**src/rtl/program_loader_pkg.sv**
```systemverilog
`default_nettype none
// ============================================================================
// Module   : program_loader_pkg
// Purpose  : Shared constants for the byte-stream program loader: command and
//            response bytes, FSM state encoding and the count range check.
// Revision : 1.0 - initial release
// ============================================================================
package program_loader_pkg;

  // Host command bytes
  localparam logic [7:0] CMD_LOAD = 8'h4C;  // 'L'
  localparam logic [7:0] CMD_RUN  = 8'h52;  // 'R'
  localparam logic [7:0] CMD_STOP = 8'h53;  // 'S'

  // Response bytes returned to the transmitter
  localparam logic [7:0] RSP_ACK = 8'h06;
  localparam logic [7:0] RSP_NAK = 8'h15;

  // Loader FSM state encoding
  typedef logic [2:0] state_t;
  localparam state_t ST_IDLE   = 3'd0;
  localparam state_t ST_LEN_HI = 3'd1;
  localparam state_t ST_LEN_LO = 3'd2;
  localparam state_t ST_DATA   = 3'd3;
  localparam state_t ST_WRITE  = 3'd4;
  localparam state_t ST_ACK    = 3'd5;

  // A load count is usable when it is non-zero and fits the memory depth.
  function automatic logic count_ok(input logic [15:0] count, input int addr_w);
    logic [16:0] limit;
    limit = 17'd1 << addr_w;
    return (count != 16'd0) && ({1'b0, count} <= limit);
  endfunction

endpackage
`default_nettype wire

```
**src/rtl/program_loader.sv**
```systemverilog
`default_nettype none
// ============================================================================
// Module   : program_loader
// Purpose  : Parses the UART command stream, assembles big-endian 32-bit
//            instruction words, writes them to instruction memory at
//            ascending word addresses and gates the pipeline (run/reset).
// Revision : 1.0 - initial release
// ============================================================================
module program_loader
  import program_loader_pkg::*;
#(
  parameter int ADDR_W       = 10,
  parameter bit RUN_ON_RESET = 1'b0
) (
  input  logic              clock,
  input  logic              reset,
  input  logic [7:0]        rx_data,
  input  logic              rx_valid,
  output logic              imem_we,
  output logic [ADDR_W-1:0] imem_addr,
  output logic [31:0]       imem_wdata,
  output logic              cpu_run,
  output logic              cpu_reset,
  output logic [7:0]        ack_data,
  output logic              ack_valid,
  input  logic              ack_ready,
  output logic              busy
);

  localparam logic [ADDR_W-1:0] c_addr_one  = {{(ADDR_W-1){1'b0}}, 1'b1};
  localparam logic [ADDR_W:0]   c_words_one = {{ADDR_W{1'b0}}, 1'b1};

  state_t            r_state;
  state_t            w_next_state;
  logic [7:0]        r_count_hi;
  logic [1:0]        r_byte_cnt;
  logic [ADDR_W:0]   r_words_left;
  logic [ADDR_W-1:0] r_addr;
  logic [31:0]       r_shift;
  logic              r_run;
  logic              r_cpu_reset;
  logic [7:0]        r_ack_data;
  logic              r_pending_run;

  logic [15:0]       w_count;
  logic              w_count_ok;
  logic              w_last_word;

  // The full count is only ever needed in the cycle count_lo arrives.
  assign w_count     = {r_count_hi, rx_data};
  assign w_count_ok  = count_ok(w_count, ADDR_W);
  assign w_last_word = (r_words_left == c_words_one);

  // State register
  always_ff @(posedge clock) begin
    if (reset) r_state <= ST_IDLE;
    else       r_state <= w_next_state;
  end

  // Next-state logic; bytes arriving in WRITE or ACK are ignored
  always_comb begin
    w_next_state = r_state;
    case (r_state)
      ST_IDLE: begin
        if (rx_valid) w_next_state = (rx_data == CMD_LOAD) ? ST_LEN_HI : ST_ACK;
      end
      ST_LEN_HI: begin
        if (rx_valid) w_next_state = ST_LEN_LO;
      end
      ST_LEN_LO: begin
        if (rx_valid) w_next_state = w_count_ok ? ST_DATA : ST_ACK;
      end
      ST_DATA: begin
        if (rx_valid && (r_byte_cnt == 2'd3)) w_next_state = ST_WRITE;
      end
      ST_WRITE: begin
        w_next_state = w_last_word ? ST_ACK : ST_DATA;
      end
      ST_ACK: begin
        if (ack_ready) w_next_state = ST_IDLE;
      end
      default: w_next_state = ST_IDLE;
    endcase
  end

  // Datapath: word assembly, address/word counters, run control, response byte
  always_ff @(posedge clock) begin
    if (reset) begin
      r_count_hi    <= 8'd0;
      r_byte_cnt    <= 2'd0;
      r_words_left  <= '0;
      r_addr        <= '0;
      r_shift       <= 32'd0;
      r_run         <= RUN_ON_RESET;
      r_cpu_reset   <= 1'b0;
      r_ack_data    <= 8'd0;
      r_pending_run <= 1'b0;
    end else begin
      r_cpu_reset <= 1'b0;
      case (r_state)
        ST_IDLE: begin
          if (rx_valid) begin
            if (rx_data == CMD_LOAD) begin
              // Freeze the pipeline while its program is being replaced
              r_run         <= 1'b0;
              r_addr        <= '0;
              r_pending_run <= 1'b0;
            end else if (rx_data == CMD_RUN) begin
              r_run      <= 1'b1;
              r_ack_data <= RSP_ACK;
            end else if (rx_data == CMD_STOP) begin
              r_run      <= 1'b0;
              r_ack_data <= RSP_ACK;
            end else begin
              r_ack_data <= RSP_NAK;
            end
          end
        end
        ST_LEN_HI: begin
          if (rx_valid) r_count_hi <= rx_data;
        end
        ST_LEN_LO: begin
          if (rx_valid) begin
            r_byte_cnt   <= 2'd0;
            r_words_left <= (ADDR_W+1)'(w_count);
            if (!w_count_ok) r_ack_data <= RSP_NAK;
          end
        end
        ST_DATA: begin
          if (rx_valid) begin
            // First byte of the word ends up in the MSBs
            r_shift    <= {r_shift[23:0], rx_data};
            r_byte_cnt <= r_byte_cnt + 2'd1;
          end
        end
        ST_WRITE: begin
          r_addr       <= r_addr + c_addr_one;
          r_words_left <= r_words_left - c_words_one;
          if (w_last_word) begin
            r_ack_data    <= RSP_ACK;
            r_pending_run <= 1'b1;
          end
        end
        ST_ACK: begin
          // Release the pipeline from a clean reset once the host saw the ACK
          if (ack_ready && r_pending_run) begin
            r_run         <= 1'b1;
            r_cpu_reset   <= 1'b1;
            r_pending_run <= 1'b0;
          end
        end
        default: ;
      endcase
    end
  end

  // Moore outputs decoded from the current state
  always_comb begin
    imem_we   = (r_state == ST_WRITE);
    ack_valid = (r_state == ST_ACK);
    busy      = (r_state != ST_IDLE);
  end

  assign imem_addr  = r_addr;
  assign imem_wdata = r_shift;
  assign cpu_run    = r_run;
  assign cpu_reset  = r_cpu_reset;
  assign ack_data   = r_ack_data;

endmodule
`default_nettype wire

```
**config.mk**
```make
export PLATFORM = asap7
export DESIGN_NAME = program_loader
export DESIGN_NICKNAME = d
export VERILOG_FILES = /design/src/rtl/program_loader_pkg.sv /design/src/rtl/program_loader.sv
export SDC_FILE = /design/constraint.sdc
export NUM_CORES = 1
export LEC_CHECK = 0
export ABC_AREA = 1
export BUFFER_PORTS_ARGS = -buffer_cell BUFx3_ASAP7_75t_R
export CAP_MARGIN = 15
export CORE_MARGIN = 1.2
export CORE_UTILIZATION = 52
export CORNER = TC
export DETAILED_ROUTE_END_ITERATION = 10
export PLACE_DENSITY = 0.78
export REMOVE_ABC_BUFFERS = 1
export SYNTH_ARGS = -nofsm -noshare
export SYNTH_HDL_FRONTEND = slang
export SYNTH_SLANG_ARGS = --single-unit
```
**constraint.sdc**
```tcl
# times in ps, capacitances in fF
create_clock -name clock -period 250 [get_ports clock]
set_input_delay 50 -clock clock [delete_from_list [all_inputs] [get_ports clock]]
set_output_delay 50 -clock clock [all_outputs]
set_load 10 [all_outputs]
```
**asap7_excerpts/config.mk**
```make
# From asap7/config.mk (excerpt)
# A value set with ?= is a default, which the design's own settings replace.
export DONT_USE_CELLS          = *x1p*_ASAP7* *xp*_ASAP7*
export DONT_USE_CELLS          += SDF* ICG*
export MIN_ROUTING_LAYER       ?= M2
export MIN_CLK_ROUTING_LAYER   ?= M4
export MAX_ROUTING_LAYER       ?= M7
```
**asap7_excerpts/tech.lef**
```lef
# From asap7/lef/asap7_tech_1x_201209.lef (excerpt)
LAYER M1
  TYPE ROUTING ;
  DIRECTION VERTICAL ;
  PITCH 0.036 ;
  WIDTH 0.018 ;
END M1
LAYER M2
  TYPE ROUTING ;
  DIRECTION HORIZONTAL ;
  WIDTH 0.018 ;
  PITCH 0.045 0.036 ;
END M2
LAYER M3
  TYPE ROUTING ;
  DIRECTION VERTICAL ;
  PITCH 0.036 ;
  WIDTH 0.018 ;
END M3
LAYER M4
  TYPE ROUTING ;
  DIRECTION HORIZONTAL ;
  PITCH 0.048 ;
  WIDTH 0.024 ;
END M4
LAYER M5
  TYPE ROUTING ;
  DIRECTION VERTICAL ;
  PITCH 0.048 ;
  WIDTH 0.024 ;
END M5
LAYER M6
  TYPE ROUTING ;
  DIRECTION HORIZONTAL ;
  PITCH 0.064 ;
  WIDTH 0.032 ;
END M6
LAYER M7
  TYPE ROUTING ;
  DIRECTION VERTICAL ;
  PITCH 0.064 ;
  WIDTH 0.032 ;
  TYPE ROUTING ;
  DIRECTION VERTICAL ;
END M7
# From asap7/lef/asap7sc7p5t_28_R_1x_220121a.lef (excerpt)
SITE asap7sc7p5t
  CLASS CORE ;
  SIZE 0.054 BY 0.270 ;
END asap7sc7p5t
```
**asap7_excerpts/setRC.tcl**
```tcl
# From asap7/setRC.tcl (excerpt)
# Resistance in kohm and capacitance in fF, per um of wire. Final timing uses extracted values instead.
set_layer_rc -layer M2 -resistance 4.62311E-02 -capacitance 1.84542E-01
set_layer_rc -layer M3 -resistance 3.63251E-02 -capacitance 1.53955E-01
set_layer_rc -layer M4 -resistance 2.03083E-02 -capacitance 1.89434E-01
set_layer_rc -layer M5 -resistance 1.93005E-02 -capacitance 1.71593E-01
set_layer_rc -layer M6 -resistance 1.18619E-02 -capacitance 1.76146E-01
set_layer_rc -layer M7 -resistance 1.25311E-02 -capacitance 1.47030E-01
set_wire_rc -signal -resistance 3.23151E-02 -capacitance 1.73323E-01
set_wire_rc -clock -resistance 5.13971E-02 -capacitance 1.44549E-01
```
**asap7_excerpts/cells.lib**
```liberty
/* Excerpt of the cell library that the flow read, with its values unchanged. It holds, for a
   selection of cell families, the type with the most instances after synthesis of the first run. It
   also covers part of the worst setup path after layout of the first run. Delay tables are given
   for some arcs of that path. Units and nominal conditions, the same in each file, are given once.
   Everything else is left out. */
/* asap7/lib/NLDM/asap7sc7p5t_INVBUF_RVT_TT_nldm_220122.lib.gz */
library (asap7sc7p5t_INVBUF_RVT_TT_nldm_211120) {
  delay_model : table_lookup;
  capacitive_load_unit (1,ff);
  leakage_power_unit : "1pW";
  time_unit : "1ps";
  voltage_unit : "1V";
  nom_temperature : 25;
  nom_voltage : 0.7;
  operating_conditions (PVT_0P7V_25C) {
    process : 1;
    temperature : 25;
    voltage : 0.7;
  }
  lu_table_template (delay_template_7x7_x1) {
    variable_1 : input_net_transition;
    variable_2 : total_output_net_capacitance;
  }
  cell (BUFx6f_ASAP7_75t_R) {
    area : 0.1458;
    pin (Y) {
      direction : output;
      function : "A";
      timing () {
        related_pin : "A";
        timing_sense : positive_unate;
        timing_type : combinational;
        cell_rise (delay_template_7x7_x1) {
          index_1 ("5, 10, 20, 40, 80, 160, 320");
          index_2 ("2.88, 5.76, 11.52, 23.04, 46.08, 92.16, 184.32");
          values ( \
            "14.6889, 17.1104, 21.3629, 29.3102, 44.8283, 75.684, 137.297", \
            "16.4199, 18.8364, 23.095, 31.0416, 46.5694, 77.4367, 139.047", \
            "19.7255, 22.1322, 26.3731, 34.3126, 49.7557, 80.5637, 142.182", \
            "24.7103, 27.1907, 31.4782, 39.4574, 54.9336, 85.8037, 147.427", \
            "31.5073, 34.1041, 38.4662, 46.4557, 61.9693, 92.7839, 154.335", \
            "40.4254, 43.3018, 47.886, 55.9021, 71.342, 102.21, 164.215", \
            "51.7087, 55.0676, 60.1395, 68.4044, 83.7605, 114.497, 176.085" \
          );
        }
      }
    }
    pin (A) {
      direction : input;
      capacitance : 1.20287;
      rise_capacitance : 1.20169;
      fall_capacitance : 1.20287;
    }
  }
  cell (INVx1_ASAP7_75t_R) {
    area : 0.04374;
    leakage_power () {
      value : 51.1588;
    }
    pin (Y) {
      direction : output;
      function : "!A";
    }
    pin (A) {
      direction : input;
      capacitance : 0.619928;
      rise_capacitance : 0.619928;
      fall_capacitance : 0.619647;
    }
  }
  cell (INVx4_ASAP7_75t_R) {
    area : 0.08748;
    pin (Y) {
      direction : output;
      function : "!A";
      timing () {
        related_pin : "A";
        timing_sense : negative_unate;
        timing_type : combinational;
        cell_rise (delay_template_7x7_x1) {
          index_1 ("5, 10, 20, 40, 80, 160, 320");
          index_2 ("2.88, 5.76, 11.52, 23.04, 46.08, 92.16, 184.32");
          values ( \
            "6.55403, 9.49216, 15.3197, 26.7619, 49.6712, 95.5237, 187.193", \
            "8.37148, 11.3026, 17.0486, 28.6026, 51.5135, 97.305, 188.964", \
            "11.1416, 14.9496, 20.9625, 32.5006, 55.386, 101.008, 192.745", \
            "14.9641, 20.2065, 28.0286, 40.0879, 62.8896, 108.81, 200.505", \
            "20.1329, 27.3178, 38.2356, 54.0581, 77.8081, 123.72, 214.89", \
            "27.1464, 37.1948, 52.3909, 74.2495, 105.985, 154.366, 245.071", \
            "36.9191, 50.6586, 71.3231, 102.13, 146.419, 210.227, 306.471" \
          );
        }
      }
    }
    pin (A) {
      direction : input;
      capacitance : 2.33645;
      rise_capacitance : 2.3361;
      fall_capacitance : 2.33645;
    }
  }
}
/* asap7/lib/NLDM/asap7sc7p5t_OA_RVT_TT_nldm_211120.lib.gz */
library (asap7sc7p5t_OA_RVT_TT_nldm_211120) {
  cell (OA21x2_ASAP7_75t_R) {
    area : 0.10206;
    leakage_power () {
      value : 177.822;
    }
    pin (Y) {
      direction : output;
      function : "(A1 * B) + (A2 * B)";
    }
    pin (A1) {
      direction : input;
      capacitance : 0.554684;
      rise_capacitance : 0.547145;
      fall_capacitance : 0.554684;
    }
    pin (A2) {
      direction : input;
      capacitance : 0.584891;
      rise_capacitance : 0.583924;
      fall_capacitance : 0.584891;
    }
    pin (B) {
      direction : input;
      capacitance : 0.572654;
      rise_capacitance : 0.572654;
      fall_capacitance : 0.565111;
    }
  }
}
/* asap7/lib/NLDM/asap7sc7p5t_SEQ_RVT_TT_nldm_220123.lib */
library (asap7sc7p5t_SEQ_RVT_TT_nldm_220123) {
  cell (DFFHQNx1_ASAP7_75t_R) {
    area : 0.2916;
    leakage_power () {
      value : 229.737;
    }
    pin (QN) {
      direction : output;
      function : "IQN";
    }
    pin (CLK) {
      direction : input;
      capacitance : 0.474736;
      rise_capacitance : 0.474467;
      fall_capacitance : 0.474736;
    }
    pin (D) {
      direction : input;
      capacitance : 0.558822;
      rise_capacitance : 0.558822;
      fall_capacitance : 0.555706;
    }
    ff (IQN,IQNN) {
      clocked_on : "CLK";
      next_state : "!D";
    }
  }
}
/* asap7/lib/NLDM/asap7sc7p5t_SIMPLE_RVT_TT_nldm_211120.lib.gz */
library (asap7sc7p5t_SIMPLE_RVT_TT_nldm_211120) {
  lu_table_template (delay_template_7x7_x1) {
    variable_1 : input_net_transition;
    variable_2 : total_output_net_capacitance;
  }
  cell (NOR2x2_ASAP7_75t_R) {
    area : 0.1458;
    pin (Y) {
      direction : output;
      function : "(!A * !B)";
      timing () {
        related_pin : "B";
        timing_sense : negative_unate;
        timing_type : combinational;
        cell_fall (delay_template_7x7_x1) {
          index_1 ("5, 10, 20, 40, 80, 160, 320");
          index_2 ("1.44, 2.88, 5.76, 11.52, 23.04, 46.08, 92.16");
          values ( \
            "7.57852, 10.0167, 14.8267, 24.2517, 43.0262, 80.4816, 155.398", \
            "9.17407, 11.6296, 16.5004, 25.9813, 44.7766, 82.1907, 157.094", \
            "11.8038, 14.945, 20.0166, 29.4381, 48.2054, 85.619, 160.568", \
            "15.4181, 19.7415, 26.3428, 36.6075, 55.2911, 92.6431, 167.442", \
            "20.3562, 26.1443, 35.2838, 48.8873, 69.9344, 107.437, 181.927", \
            "27.1927, 35.0518, 47.4939, 66.1956, 94.2054, 136.107, 210.979", \
            "36.7279, 47.3142, 63.9741, 89.743, 127.333, 184.934, 269.099" \
          );
        }
      }
    }
    pin (A) {
      direction : input;
      capacitance : 1.93079;
      rise_capacitance : 1.86264;
      fall_capacitance : 1.93079;
    }
    pin (B) {
      direction : input;
      capacitance : 2.05083;
      rise_capacitance : 2.05083;
      fall_capacitance : 2.04352;
    }
  }
}
```
# Yosys cells after proc, flatten, opt, wreduce, memory -nomap -nowiden
# Cells that the tools add are included.
# word_totals
word_cells	96
ramBits	0
romBits	0
inputBits	12
ff_bits	77
latchBits	0
memories	0
out_inout_bits	55
# classes
mux	37
reduce_logical	22
n_shift	0
add_sub_neg	3
bitwise	1
mul	0
magnitude_cmp	1
eq_ne	22
div_mod_pow	0
# op_table
cell	count
$mux 8	5
$eq 8x7->1 const B	3
$mux 3	8
$pmux 8 s3	1
$pmux 11 s2	1
$mux 10	2
$pmux 10 s2	1
$pmux 3 s6	1
$le 16x11->1 const B	1
$ne 2x2->1 const B	8
$reduce_bool 16->1	1
$eq 11x1->1 const B	1
$mux 11	1
$sub 11x1->11 const B	1
$add 10x1->10 const B	1
$mux 1	10
$mux 5	2
$reduce_and 5->1	2
$reduce_bool 3->1	3
$reduce_bool 2->1	4
$eq 3x2->1 const B	2
$eq 3x3->1 const B	2
$ne 2x1->1 const B	3
$reduce_and 2->1	3
other kinds (15)	19

# Longest topological paths before layout
# Gate-level depths: netlist of the first run.
# depth
word_depth	6
ltp_mapped	9
mapped_depth_nobuf	9

# Least setup slack after synthesis of the first run
# Ideal clock, no wire load.
# synth_path
kind	register to register
from	reg r_state[0]
to	reg r_ack_data[0] (netlist: ack_data[0])
required_time_ps	228.4
path_slack_ps	-13.6
setup_time_ps	21.6
arrival_time_ps	242.1
path_buffers	0
period_less_slack_ps	263.6
stages_incl_launch_ff	9
path_cell_list	DFFHQNx1 -> NAND2x2 -> NOR2x2 -> INVx2 -> OAI21x1 -> NOR2x1 -> INVx1 -> OAI21x1 -> AOI21x1
# synth_between
elab_chain_cells	3
word_cells_on_any_way	11
cone_classes	7 x eq/ne; 1 x mux; 3 x reduce/logical
# synth_rtl
element	line	source
start, declared	program_loader.sv:33	state_t r_state;
start signal, assigned	program_loader.sv:57	else r_state <= w_next_state;
$eq 3x2->1, or another cell as far along	program_loader.sv:100	case (r_state)
$ne 2x2->1 (no line), or another cell as far along	n/a	
$reduce_and 6->1 (no line)	n/a	
end signal, assigned	program_loader.sv:96	r_ack_data <= 8'd0;
end signal, assigned	program_loader.sv:110	r_ack_data <= RSP_ACK;
end signal, assigned	program_loader.sv:113	r_ack_data <= RSP_ACK;
end, declared	program_loader.sv:42	logic [7:0] r_ack_data;
# Parallel ways exist; a longest one is shown, timed or not.
# A chain may end at the register's enable or synchronous reset.

# Worst setup path after layout of the first run
# layout_path
from	reg r_state[0]
to	out busy
# layout_between
elab_chain_cells	1
# layout_rtl
element	line	source
$reduce_bool 3->1	program_loader.sv:161	busy = (r_state != ST_IDLE);
end, declared	program_loader.sv:27	output logic busy
# No other way between the ends.

# Cells and area after synthesis of the first run, for the excerpt's cell types
# synth_cell_usage
cell_type	count	total_area_um2
INVx1	78	3.412
OA21x2	77	7.859
DFFHQNx1	72	20.995
NOR2x2	3	0.437
BUFx6f	2	0.292
INVx4	1	0.087
other types (28)	222	22.789
all cells	455	55.871

# Worst setup path after layout of the first run, arc by arc
# Extracted parasitics: loads include the wires, and delays are computed at the effective capacitance, not at the whole load.
# layout_path_start
kind	register to output
launch_clk_at_ps	65.1
# layout_path_arcs
cell_type	pins	edges	input_wire_delay_ps	input_slew_ps	load_cap_fF	cell_delay_ps	out_arrival_ps
DFFHQNx1	CLK to QN	rise to fall	0.0	36.7	4.39	74.8	139.9
NAND2x2	B to Y	fall to rise	0.9	47.1	4.91	29.3	170.0
NOR2x2	B to Y	rise to fall	0.7	35.3	2.39	17.2	188.0
BUFx6f	A to Y	fall to fall	0.1	17.6	3.17	20.5	208.7
INVx4	A to Y	fall to rise	0.2	8.4	2.04	6.9	215.8
BUFx6f	A to Y	rise to rise	0.2	7.1	3.23	15.6	231.6
BUFx12f	A to Y	rise to rise	0.3	9.2	10.12	18.2	250.1
# layout_path_end
arrival_time_ps	251.1
required_time_ps	200.0
path_slack_ps	-51.1

==> results of run 1 <==
[cells in the final DEF (no fill, tap or decap), types with 3 or more instances in the layout]
master / Yosys / layout
OA21x2_ASAP7_75t_R: 77 / 77
BUFx2_ASAP7_75t_R: 19 / 12
OR3x1_ASAP7_75t_R: 4 / 4
NOR3x1_ASAP7_75t_R: 4 / 4
NAND3x1_ASAP7_75t_R: 12 / 11
INVx4_ASAP7_75t_R: 1 / 5
NOR2x2_ASAP7_75t_R: 3 / 8
INVx1_ASAP7_75t_R: 78 / 71
AO21x1_ASAP7_75t_R: 15 / 14
AOI211x1_ASAP7_75t_R: 4 / 4
NOR2x1_ASAP7_75t_R: 31 / 26
AND3x1_ASAP7_75t_R: 10 / 7
AOI21x1_ASAP7_75t_R: 23 / 23
OAI21x1_ASAP7_75t_R: 19 / 19
BUFx4f_ASAP7_75t_R: 0 / 4
AND2x2_ASAP7_75t_R: 11 / 10
NAND2x1_ASAP7_75t_R: 33 / 28
AND3x4_ASAP7_75t_R: 1 / 5
DFFHQNx1_ASAP7_75t_R: 72 / 72
BUFx3_ASAP7_75t_R: 1 / 121
AND4x1_ASAP7_75t_R: 3 / 3
BUFx12f_ASAP7_75t_R: 0 / 7
TIELOx1_ASAP7_75t_R: 1 / 4
INVx2_ASAP7_75t_R: 3 / 5
NAND2x2_ASAP7_75t_R: 5 / 11
OA211x2_ASAP7_75t_R: 9 / 9
BUFx6f_ASAP7_75t_R: 2 / 27
[routing by layer]
layer	share of wire (%)	up-vias
M3	51	258
M4	8.7	60
M2	36	2372
M5	4.5	3
M6	0.23	0
M1	-	1775
M7	0	-
[worst paths after layout]
kind                                         to  slack (ps)
worst min-delay path                  cpu_reset          18
worst max-delay path                       busy         -51
worst min register to register      ack_data[2]          55
worst max register to register  r_words_left[4]         -43
[cell families after synthesis]
group,after synthesis
DFF,72
AOI/OAI and AO/OA,153
other,1
buffers and inverters,108
and+or+nand+nor,121
[registers in the layout, indices dropped and copies added (netlist names)]
name,count
ack_data,3
cpu_reset,1
cpu_run,1
imem_addr,10
imem_wdata,32
r_byte_cnt,2
r_count_hi,8
r_pending_run,1
r_state,3
r_words_left,11
[per-stage QoR]
step / hold slack, ps / instance area (um^2) / worst slack (ps) / utilization (%)
after global routing: 14.5 / 77.2 / -61.2 / 75.0
after floorplan: 44.7 / 54.2 / -137 / -
after detailed placement: 54.7 / 66.9 / -14.8 / 64.9
final: 18.3 / 77.2 / -51.1 / 75.0
after global placement: 53.9 / 66.9 / -14.7 / 64.9
after CTS: 18.2 / 75.1 / -45.1 / 72.8
[where the power goes]
group	switching, uW	internal, uW	leakage [uW]	total [uW]
Combinational	435	356	0.0663	790
Sequential	30.8	411	0.0159	442
Clock	126	159	0.00292	285
Total	592	926	0.0851	1520
[layout make-up]
type                            count  area, um^2  area share [%]
Clock buffer                       15        2.08            2.70
Clock inverter                      1       0.102           0.132
Inverter                           86        4.34            5.63
Multi-Input combinational cell    275        30.5            39.5
Sequential cell                    72        21.0            27.2
Tap cell                           74        2.16            2.79
Tie cell                            4       0.175           0.227
Timing Repair Buffer              160        16.9            21.9
[timing repair]
action | in CTS | in global routing
gates cloned | 6 | 1
pin swaps | 36 | 24
hold buffers | 0 | 0
setup buffers | 28 | 17
setup endpoints to repair | 55 | 76
gates resized for setup | 83 | 32
[tightest hold or removal path, cell delays in order]
cell and delay, ps:
BUFx3_ASAP7_75t_R 15, NAND2x1_ASAP7_75t_R 11, INVx1_ASAP7_75t_R 10, AND3x1_ASAP7_75t_R 17
==> tab_implementation.tex, run 1 <==
\begin{tabular}{lr}
\hline
Metric & Value \\
\hline
\multicolumn{2}{l}{\textbf{Outcome}} \\
Result of the run & finished with violations \\
Violations in the final reports & negative setup slack \\
\multicolumn{2}{l}{\textbf{Routing}} \\
Routed length on M3 & $\sim$670 um \\
Residual antenna-violating net count after detailed routing & 0 \\
M4 Wirelength & between 100 and 150 um \\
Remaining DRCs & 0 \\
Final wirelength & 1.32 mm \\
Routed wire per std cell & 1.91 um \\
TritonRoute pass-1 iters & 4 \\
Routed via count & $\sim$4.5k \\
Routed via count divided by cell count & 6.50 \\
Number of DRC markers after the initial detailed-route iteration & roughly 120 \\
M2 WL & approximately 470 um \\
\multicolumn{2}{l}{\textbf{Job}} \\
Count of max-cap constraint violations & 0 \\
\multicolumn{2}{l}{\textbf{Worst setup path}} \\
Type of element launching the critical path & flip-flop \\
Worst Path Arrival & 251 ps \\
Slowest-stage cell, CP & DFFHQNx1\_ASAP7\_75t\_R \\
Cell count of the worst reg-to-reg path & 10 \\
Delay of the slowest cell on the worst path & 75 ps \\
Required time of the worst setup path & 200 ps \\
CP max FO & 3 \\
Levels on crit path & 6 \\
Critical path capture point type & output port \\
CP Cell Sequence & NAND2x2 > NOR2x2 > BUFx6f > INVx4 > BUFx6f > BUFx12f \\
Bufs and invs on worst path & 4 \\
Type of the worst setup path & reg2out \\
Crit-path most repeated cell & BUFx6f\_ASAP7\_75t\_R \\
Beginning of the worst register-to-register path & r\_state[0] \\
Category of cells accounting for the largest share of critical-path delay & flip-flops \\
Critical path origin & r\_state[0] \\
\multicolumn{2}{l}{\textbf{STA}} \\
Setup violation total in the final timing report & 66 \\
Final hold vios & 0 \\
Portion of the clock cycle consumed by the worst path in the final layout & 120\% \\
Setup skew after layout & between 7 and 8 ps \\
Transition at the pin with the smallest max-transition slack & approximately 95 ps \\
Post-route setup slack & -51.1 ps \\
Setup tns final & -1592 ps \\
Worst slew margin & a little over two thirds \\
Pins over their slew limit & 0 \\
Setup repair after global routing missed its margin & yes \\
Final worst path period need & 301 ps \\
Achievable clock frequency & 3.32 GHz \\
\multicolumn{2}{l}{\textbf{Clock network}} \\
CTS tree & done \\
Clock Tree Root & BUFx2\_ASAP7\_75t\_R \\
Buffers from clock root to sink, at most & 2 \\
Clock net sink count & 72 \\
Clock Latency Late Sink & 67 ps \\
Number of buffers added by the clock tree synthesis step & 9 \\
Level count of the clock H-tree & 3 \\
Clock slew at reported path FFs & 37 ps \\
\multicolumn{2}{l}{\textbf{Die}} \\
Io pins & 67 \\
\# rows & 37 \\
Width of the die & 12.8 um \\
Area inside the core boundary & between 100 and 150 um\^{}2 \\
Vertical extent of the die & $\sim$13 um \\
Starting Density & 54.2\% \\
Overall die area & roughly 160 um\^{}2 \\
\multicolumn{2}{l}{\textbf{Finish}} \\
Layout overhead on the synthesized area & 38.2\% \\
Antenna diode count & 0 \\
Number of fill cells in the layout & 500 \\
Count of non-filler cells in the finished layout & 687 \\
Share of final-layout standard cells stronger than drive strength 1 & 52.0\% \\
Nets & 620 \\
\multicolumn{2}{l}{\textbf{GRT}} \\
Busiest metal layer after global routing & M2 \\
M4 demand-to-capacity share in global routing & between 1.5 and 2\% \\
Via count of the first global-routing pass & about 4.3k \\
Global-route M2 utilization & 20.3\% \\
Remaining global-route overflow & 0 \\
M3 capacity usage during global routing & $\sim$20\% \\
GRT Resource Usage Total & 9.51\% \\
First-pass GRT wire length & 2.02 mm \\
Largest net degree at the start of global routing & 51 \\
\multicolumn{2}{l}{\textbf{Pwr}} \\
LEAKAGE & 0.0851 uW \\
Power per standard cell area & 19600 nW/um\^{}2 \\
Maximum ir drop on the vdd rail & 8.00 mV \\
Total power of the final layout & 1520 uW \\
\multicolumn{2}{l}{\textbf{Yosys}} \\
Simple logic cell fraction of the synthesized area & 22.2\% \\
Area leader, netlist & DFFHQNx1\_ASAP7\_75t\_R \\
Number of flip-flops and latches in the synthesized netlist & about 70 \\
Leading cell types by count after synthesis & INVx1\_ASAP7\_75t\_R (78), OA21x2\_ASAP7\_75t\_R (77), DFFHQNx1\_ASAP7\_75t\_R (72) \\
Seq/Total Area, Yosys & 37.6\% \\
Largest family of logic cells by synthesized area & compound AO/OA/AOI/OAI gates \\
Parity-gate share of the synthesized area counting xor and xnor cells & 0\% \\
Fraction of the mapped netlist area in compound gates & 29.8\% \\
Mean instance size in the synthesized netlist & 0.123 um\^{}2 \\
Async set or reset register ratio after synthesis & 0\% \\
Commonest register cell after synthesis & DFFHQNx1\_ASAP7\_75t\_R \\
Proportion of netlist area held by the largest area contributor & 37.6\% \\
Post-synthesis cell count & approximately 460 \\
Top area cells in the synthesized netlist & DFFHQNx1\_ASAP7\_75t\_R (38\%), OA21x2\_ASAP7\_75t\_R (14\%), INVx1\_ASAP7\_75t\_R (6.1\%) \\
Dominant cell by count in the synthesized netlist & INVx1\_ASAP7\_75t\_R \\
Total number of yosys warnings & 1 \\
Unique masters post-synth & 34 \\
Adder-cell share of the synthesized area & 0\% \\
Area of the mapped netlist & 55.9 um\^{}2 \\
\multicolumn{2}{l}{\textbf{Placement}} \\
Count of input and output buffers & 62 \\
Detailed-placement wirelength estimate & $\sim$830 um \\
Placed cell count & between 600 and 700 \\
Routability Congestion & just under 0.6 \\
\multicolumn{2}{l}{\textbf{Hold path}} \\
Worst Min Path Start & ack\_ready \\
Class of the tightest hold or removal check & in2reg \\
Cell count of the worst hold path & 4 \\
\hline
\end{tabular}
Note: power is estimated with default switching activity, not from simulation.
==> run 2: changes to the inputs <==
- CORE_UTILIZATION: 52 -> 53
- CTS_BUF_LIST: not set -> BUFx4_ASAP7_75t_R
- PLACE_DENSITY: 0.78 -> 0.79
==> run 2 against run 1 <==
Compared with the run above: the run still ends with negative setup slack unresolved; combinational power down 5.2%; core utilization down 1.8 points; sequential power barely moved; sequential share of layout area increased by 0.97 points; clock power fell by 29%; critical path type unchanged.
==> tab_implementation.tex, run 2 (synthesis results as in run 1) <==
\begin{tabular}{lr}
\hline
Metric & Value \\
\hline
\multicolumn{2}{l}{\textbf{Routing}} \\
Routed via count divided by cell count & 6.53 \\
Routed length on M3 & between 600 and 700 um \\
Remaining DRCs & 0 \\
Routed via count & 4412 \\
Routed wire per std cell & approximately 1.9 um \\
Number of DRC markers after the initial detailed-route iteration & 83 \\
Final wirelength & 1.26 mm \\
M4 Wirelength & 100 um \\
Residual antenna-violating net count after detailed routing & 0 \\
TritonRoute pass-1 iters & 4 \\
M2 WL & 476 um \\
\multicolumn{2}{l}{\textbf{GRT}} \\
Largest net degree at the start of global routing & 47 \\
GRT Resource Usage Total & 9.03\% \\
Via count of the first global-routing pass & 4073 \\
First-pass GRT wire length & 1.91 mm \\
Remaining global-route overflow & 0 \\
\multicolumn{2}{l}{\textbf{Placement}} \\
Detailed-placement wirelength estimate & 840 um \\
Routability Congestion & 0.617 \\
Placed Area & about 67 um\^{}2 \\
Count of input and output buffers & 62 \\
Placed cell count & 624 \\
\multicolumn{2}{l}{\textbf{Die}} \\
Vertical extent of the die & 12.7 um \\
Io pins & 67 \\
Area inside the core boundary & 102 um\^{}2 \\
Starting Density & a little over half \\
Overall die area & 160 um\^{}2 \\
\# rows & 37 \\
Width of the die & 12.7 um \\
\multicolumn{2}{l}{\textbf{STA}} \\
Transition at the pin with the smallest max-transition slack & 68.4 ps \\
Post-route setup slack & -34.9 ps \\
Worst slew margin & 78.6\% \\
Achievable clock frequency & 3.51 GHz \\
Pins over their slew limit & 0 \\
Final hold vios & 0 \\
Portion of the clock cycle consumed by the worst path in the final layout & 114\% \\
Setup skew after layout & 3.96 ps \\
Final worst path period need & 285 ps \\
Setup violation total in the final timing report & 65 \\
Setup repair after global routing missed its margin & yes \\
Worst hold-check slack & about 23 ps \\
\multicolumn{2}{l}{\textbf{Finish}} \\
Share of final-layout standard cells stronger than drive strength 1 & 49.8\% \\
Final standard cell utilization of the core & 73.1\% \\
Commonest cells after routing, fill and taps aside & BUFx3\_ASAP7\_75t\_R (121), OA21x2\_ASAP7\_75t\_R (77), INVx1\_ASAP7\_75t\_R (74), DFFHQNx1\_ASAP7\_75t\_R (72), NOR2x1\_ASAP7\_75t\_R (29) \\
Nets & 610 \\
Cell area after layout & between 70 and 80 um\^{}2 \\
FF+latch area & around 21 um\^{}2 \\
Count of non-filler cells in the finished layout & roughly 680 \\
Layout overhead on the synthesized area & 33.5\% \\
Multi-input gate area in the final layout & roughly 30 um\^{}2 \\
Most common cell after layout, fill and taps aside & BUFx3\_ASAP7\_75t\_R \\
Number of fill cells in the layout & 465 \\
Max FFs per register & 32 \\
Antenna diode count & 0 \\
\multicolumn{2}{l}{\textbf{Hold path}} \\
Worst Min Path Start & rx\_data[7] \\
Hold Path Sink & r\_count\_hi[7] \\
Class of the tightest hold or removal check & in2reg \\
Cell count of the worst hold path & 2 \\
\multicolumn{2}{l}{\textbf{Pwr}} \\
Internal power component & 818 uW \\
Proportion of power drawn by combinational gates & 53.8\% \\
Clock group share of total power & 14.5\% \\
Total power of the final layout & 1390 uW \\
Power per standard cell area & 18700 nW/um\^{}2 \\
Net switching component of the power & 575 uW \\
LEAKAGE & 0.0802 uW \\
Maximum ir drop on the vdd rail & around 7.6 mV \\
Sw frac & 41.3\% \\
Seq pwr share & 31.7\% \\
\multicolumn{2}{l}{\textbf{Clock network}} \\
Clock Tree Root & BUFx4\_ASAP7\_75t\_R \\
Total of hold buffers inserted after clock tree synthesis & 0 \\
Clock net sink count & 72 \\
CTS tree & done \\
Clock slew at reported path FFs & 24 ps \\
Level count of the clock H-tree & 3 \\
Clock Latency Late Sink & 63 ps \\
Buffers from clock root to sink, at most & 2 \\
Number of buffers added by the clock tree synthesis step & 9 \\
\multicolumn{2}{l}{\textbf{Worst setup path}} \\
CP Cell Sequence & NAND2x2 > NOR2x2 > BUFx6f > INVx4 > BUFx6f > BUFx12f \\
Required time of the worst setup path & 200 ps \\
Slack of the worst reg-to-reg path & -22 ps \\
Delay of the slowest cell on the worst path & 64 ps \\
Cell count of the worst reg-to-reg path & 8 \\
Worst Path Arrival & 235 ps \\
Crit-path most repeated cell & BUFx6f\_ASAP7\_75t\_R \\
Bufs and invs on worst path & 4 \\
Reg2Reg Capture Point & imem\_addr[2] \\
Critical path capture point type & output port \\
Type of element launching the critical path & flip-flop \\
Beginning of the worst register-to-register path & r\_state[2] \\
Category of cells accounting for the largest share of critical-path delay & flip-flops \\
CP max FO & 3 \\
Type of the worst setup path & reg2out \\
Slowest-stage cell, CP & DFFHQNx1\_ASAP7\_75t\_R \\
\multicolumn{2}{l}{\textbf{Outcome}} \\
Result of the run & finished with violations \\
Violations in the final reports & negative setup slack \\
\multicolumn{2}{l}{\textbf{Job}} \\
Count of max-cap constraint violations & 0 \\
\hline
\end{tabular}
-- run 2: cell types whose count changed in the layout (fill, tap and decap cells not counted), sizes merged --
cell,change
INV,+5
BUF,-16
-- run 2: stage by stage --
step / TNS, ps / worst slack [ps]
floorplan: -5626 / -137
global placement: -11.6 / -4.47
detailed placement: -62.8 / -8.74
CTS: -388 / -40.4
global route: -1154 / -44.3
finish: -776 / -34.9
-- run 2: worst max-delay path by stage --
| stage | start | to | slack [ps] | depth (start not counted) |
|---|---|---|---|---|
| final | r_state[0] | busy | -35 | 6 |
| after global routing | r_state[2] | busy | -44 | 7 |
| after CTS | r_state[1] | busy | -40 | 6 |
| after detailed placement | r_state[2] | imem_addr[2] | -9 | 7 |
| after global placement | rx_data[6] | imem_addr[2] | -4 | 8 |
| after floorplan | r_state[2] | imem_wdata[0] | -137 | 4 |
-- run 2: power groups by stage --
stage          Combinational [uW]  Clock [uW]  Sequential [uW]
2_1_floorplan                 438           0              465
3_3_place_gp                  596           0              457
3_5_place_dp                  603           0              457
4_1_cts                       693         203              442
5_1_grt                       774         216              444
6_report                      749         202              441
-- run 2: layout make-up --
type,count,share of cell area (%)
Clock buffer,9,1.23
Multi-Input combinational cell,275,40.5
Inverter,86,5.61
Sequential cell,72,28.2
Tie cell,4,0.235
Clock inverter,6,0.606
Tap cell,74,2.89
Timing Repair Buffer,150,20.7
-- run 2: routing by layer --
metal,share of wire [%],global-route usage [%]
M7,0,0
M4,8.0,2.05
M6,0,0
M3,50,18.6
M2,38,19.5
M5,3.9,3.82
-- run 2: what timing repair did --
item | in CTS | in global routing
setup buffers | 18 | 15
gates cloned | 1 | 6
resized for setup | 28 | 40
endpoints found under the setup margin | 15 | 71
hold endpoints to repair | 0 | 0
pin swaps | 20 | 24
-- run 2: worst reg2reg max path: stages, from the launching register on --
cell                  delay [ps]
DFFHQNx1_ASAP7_75t_R          61
BUFx6f_ASAP7_75t_R            25
INVx5_ASAP7_75t_R              9
NOR2x2_ASAP7_75t_R            11
BUFx3_ASAP7_75t_R             19
OAI21x1_ASAP7_75t_R           22
NAND2x2_ASAP7_75t_R           30
OA21x2_ASAP7_75t_R            46
AND3x2_ASAP7_75t_R            36
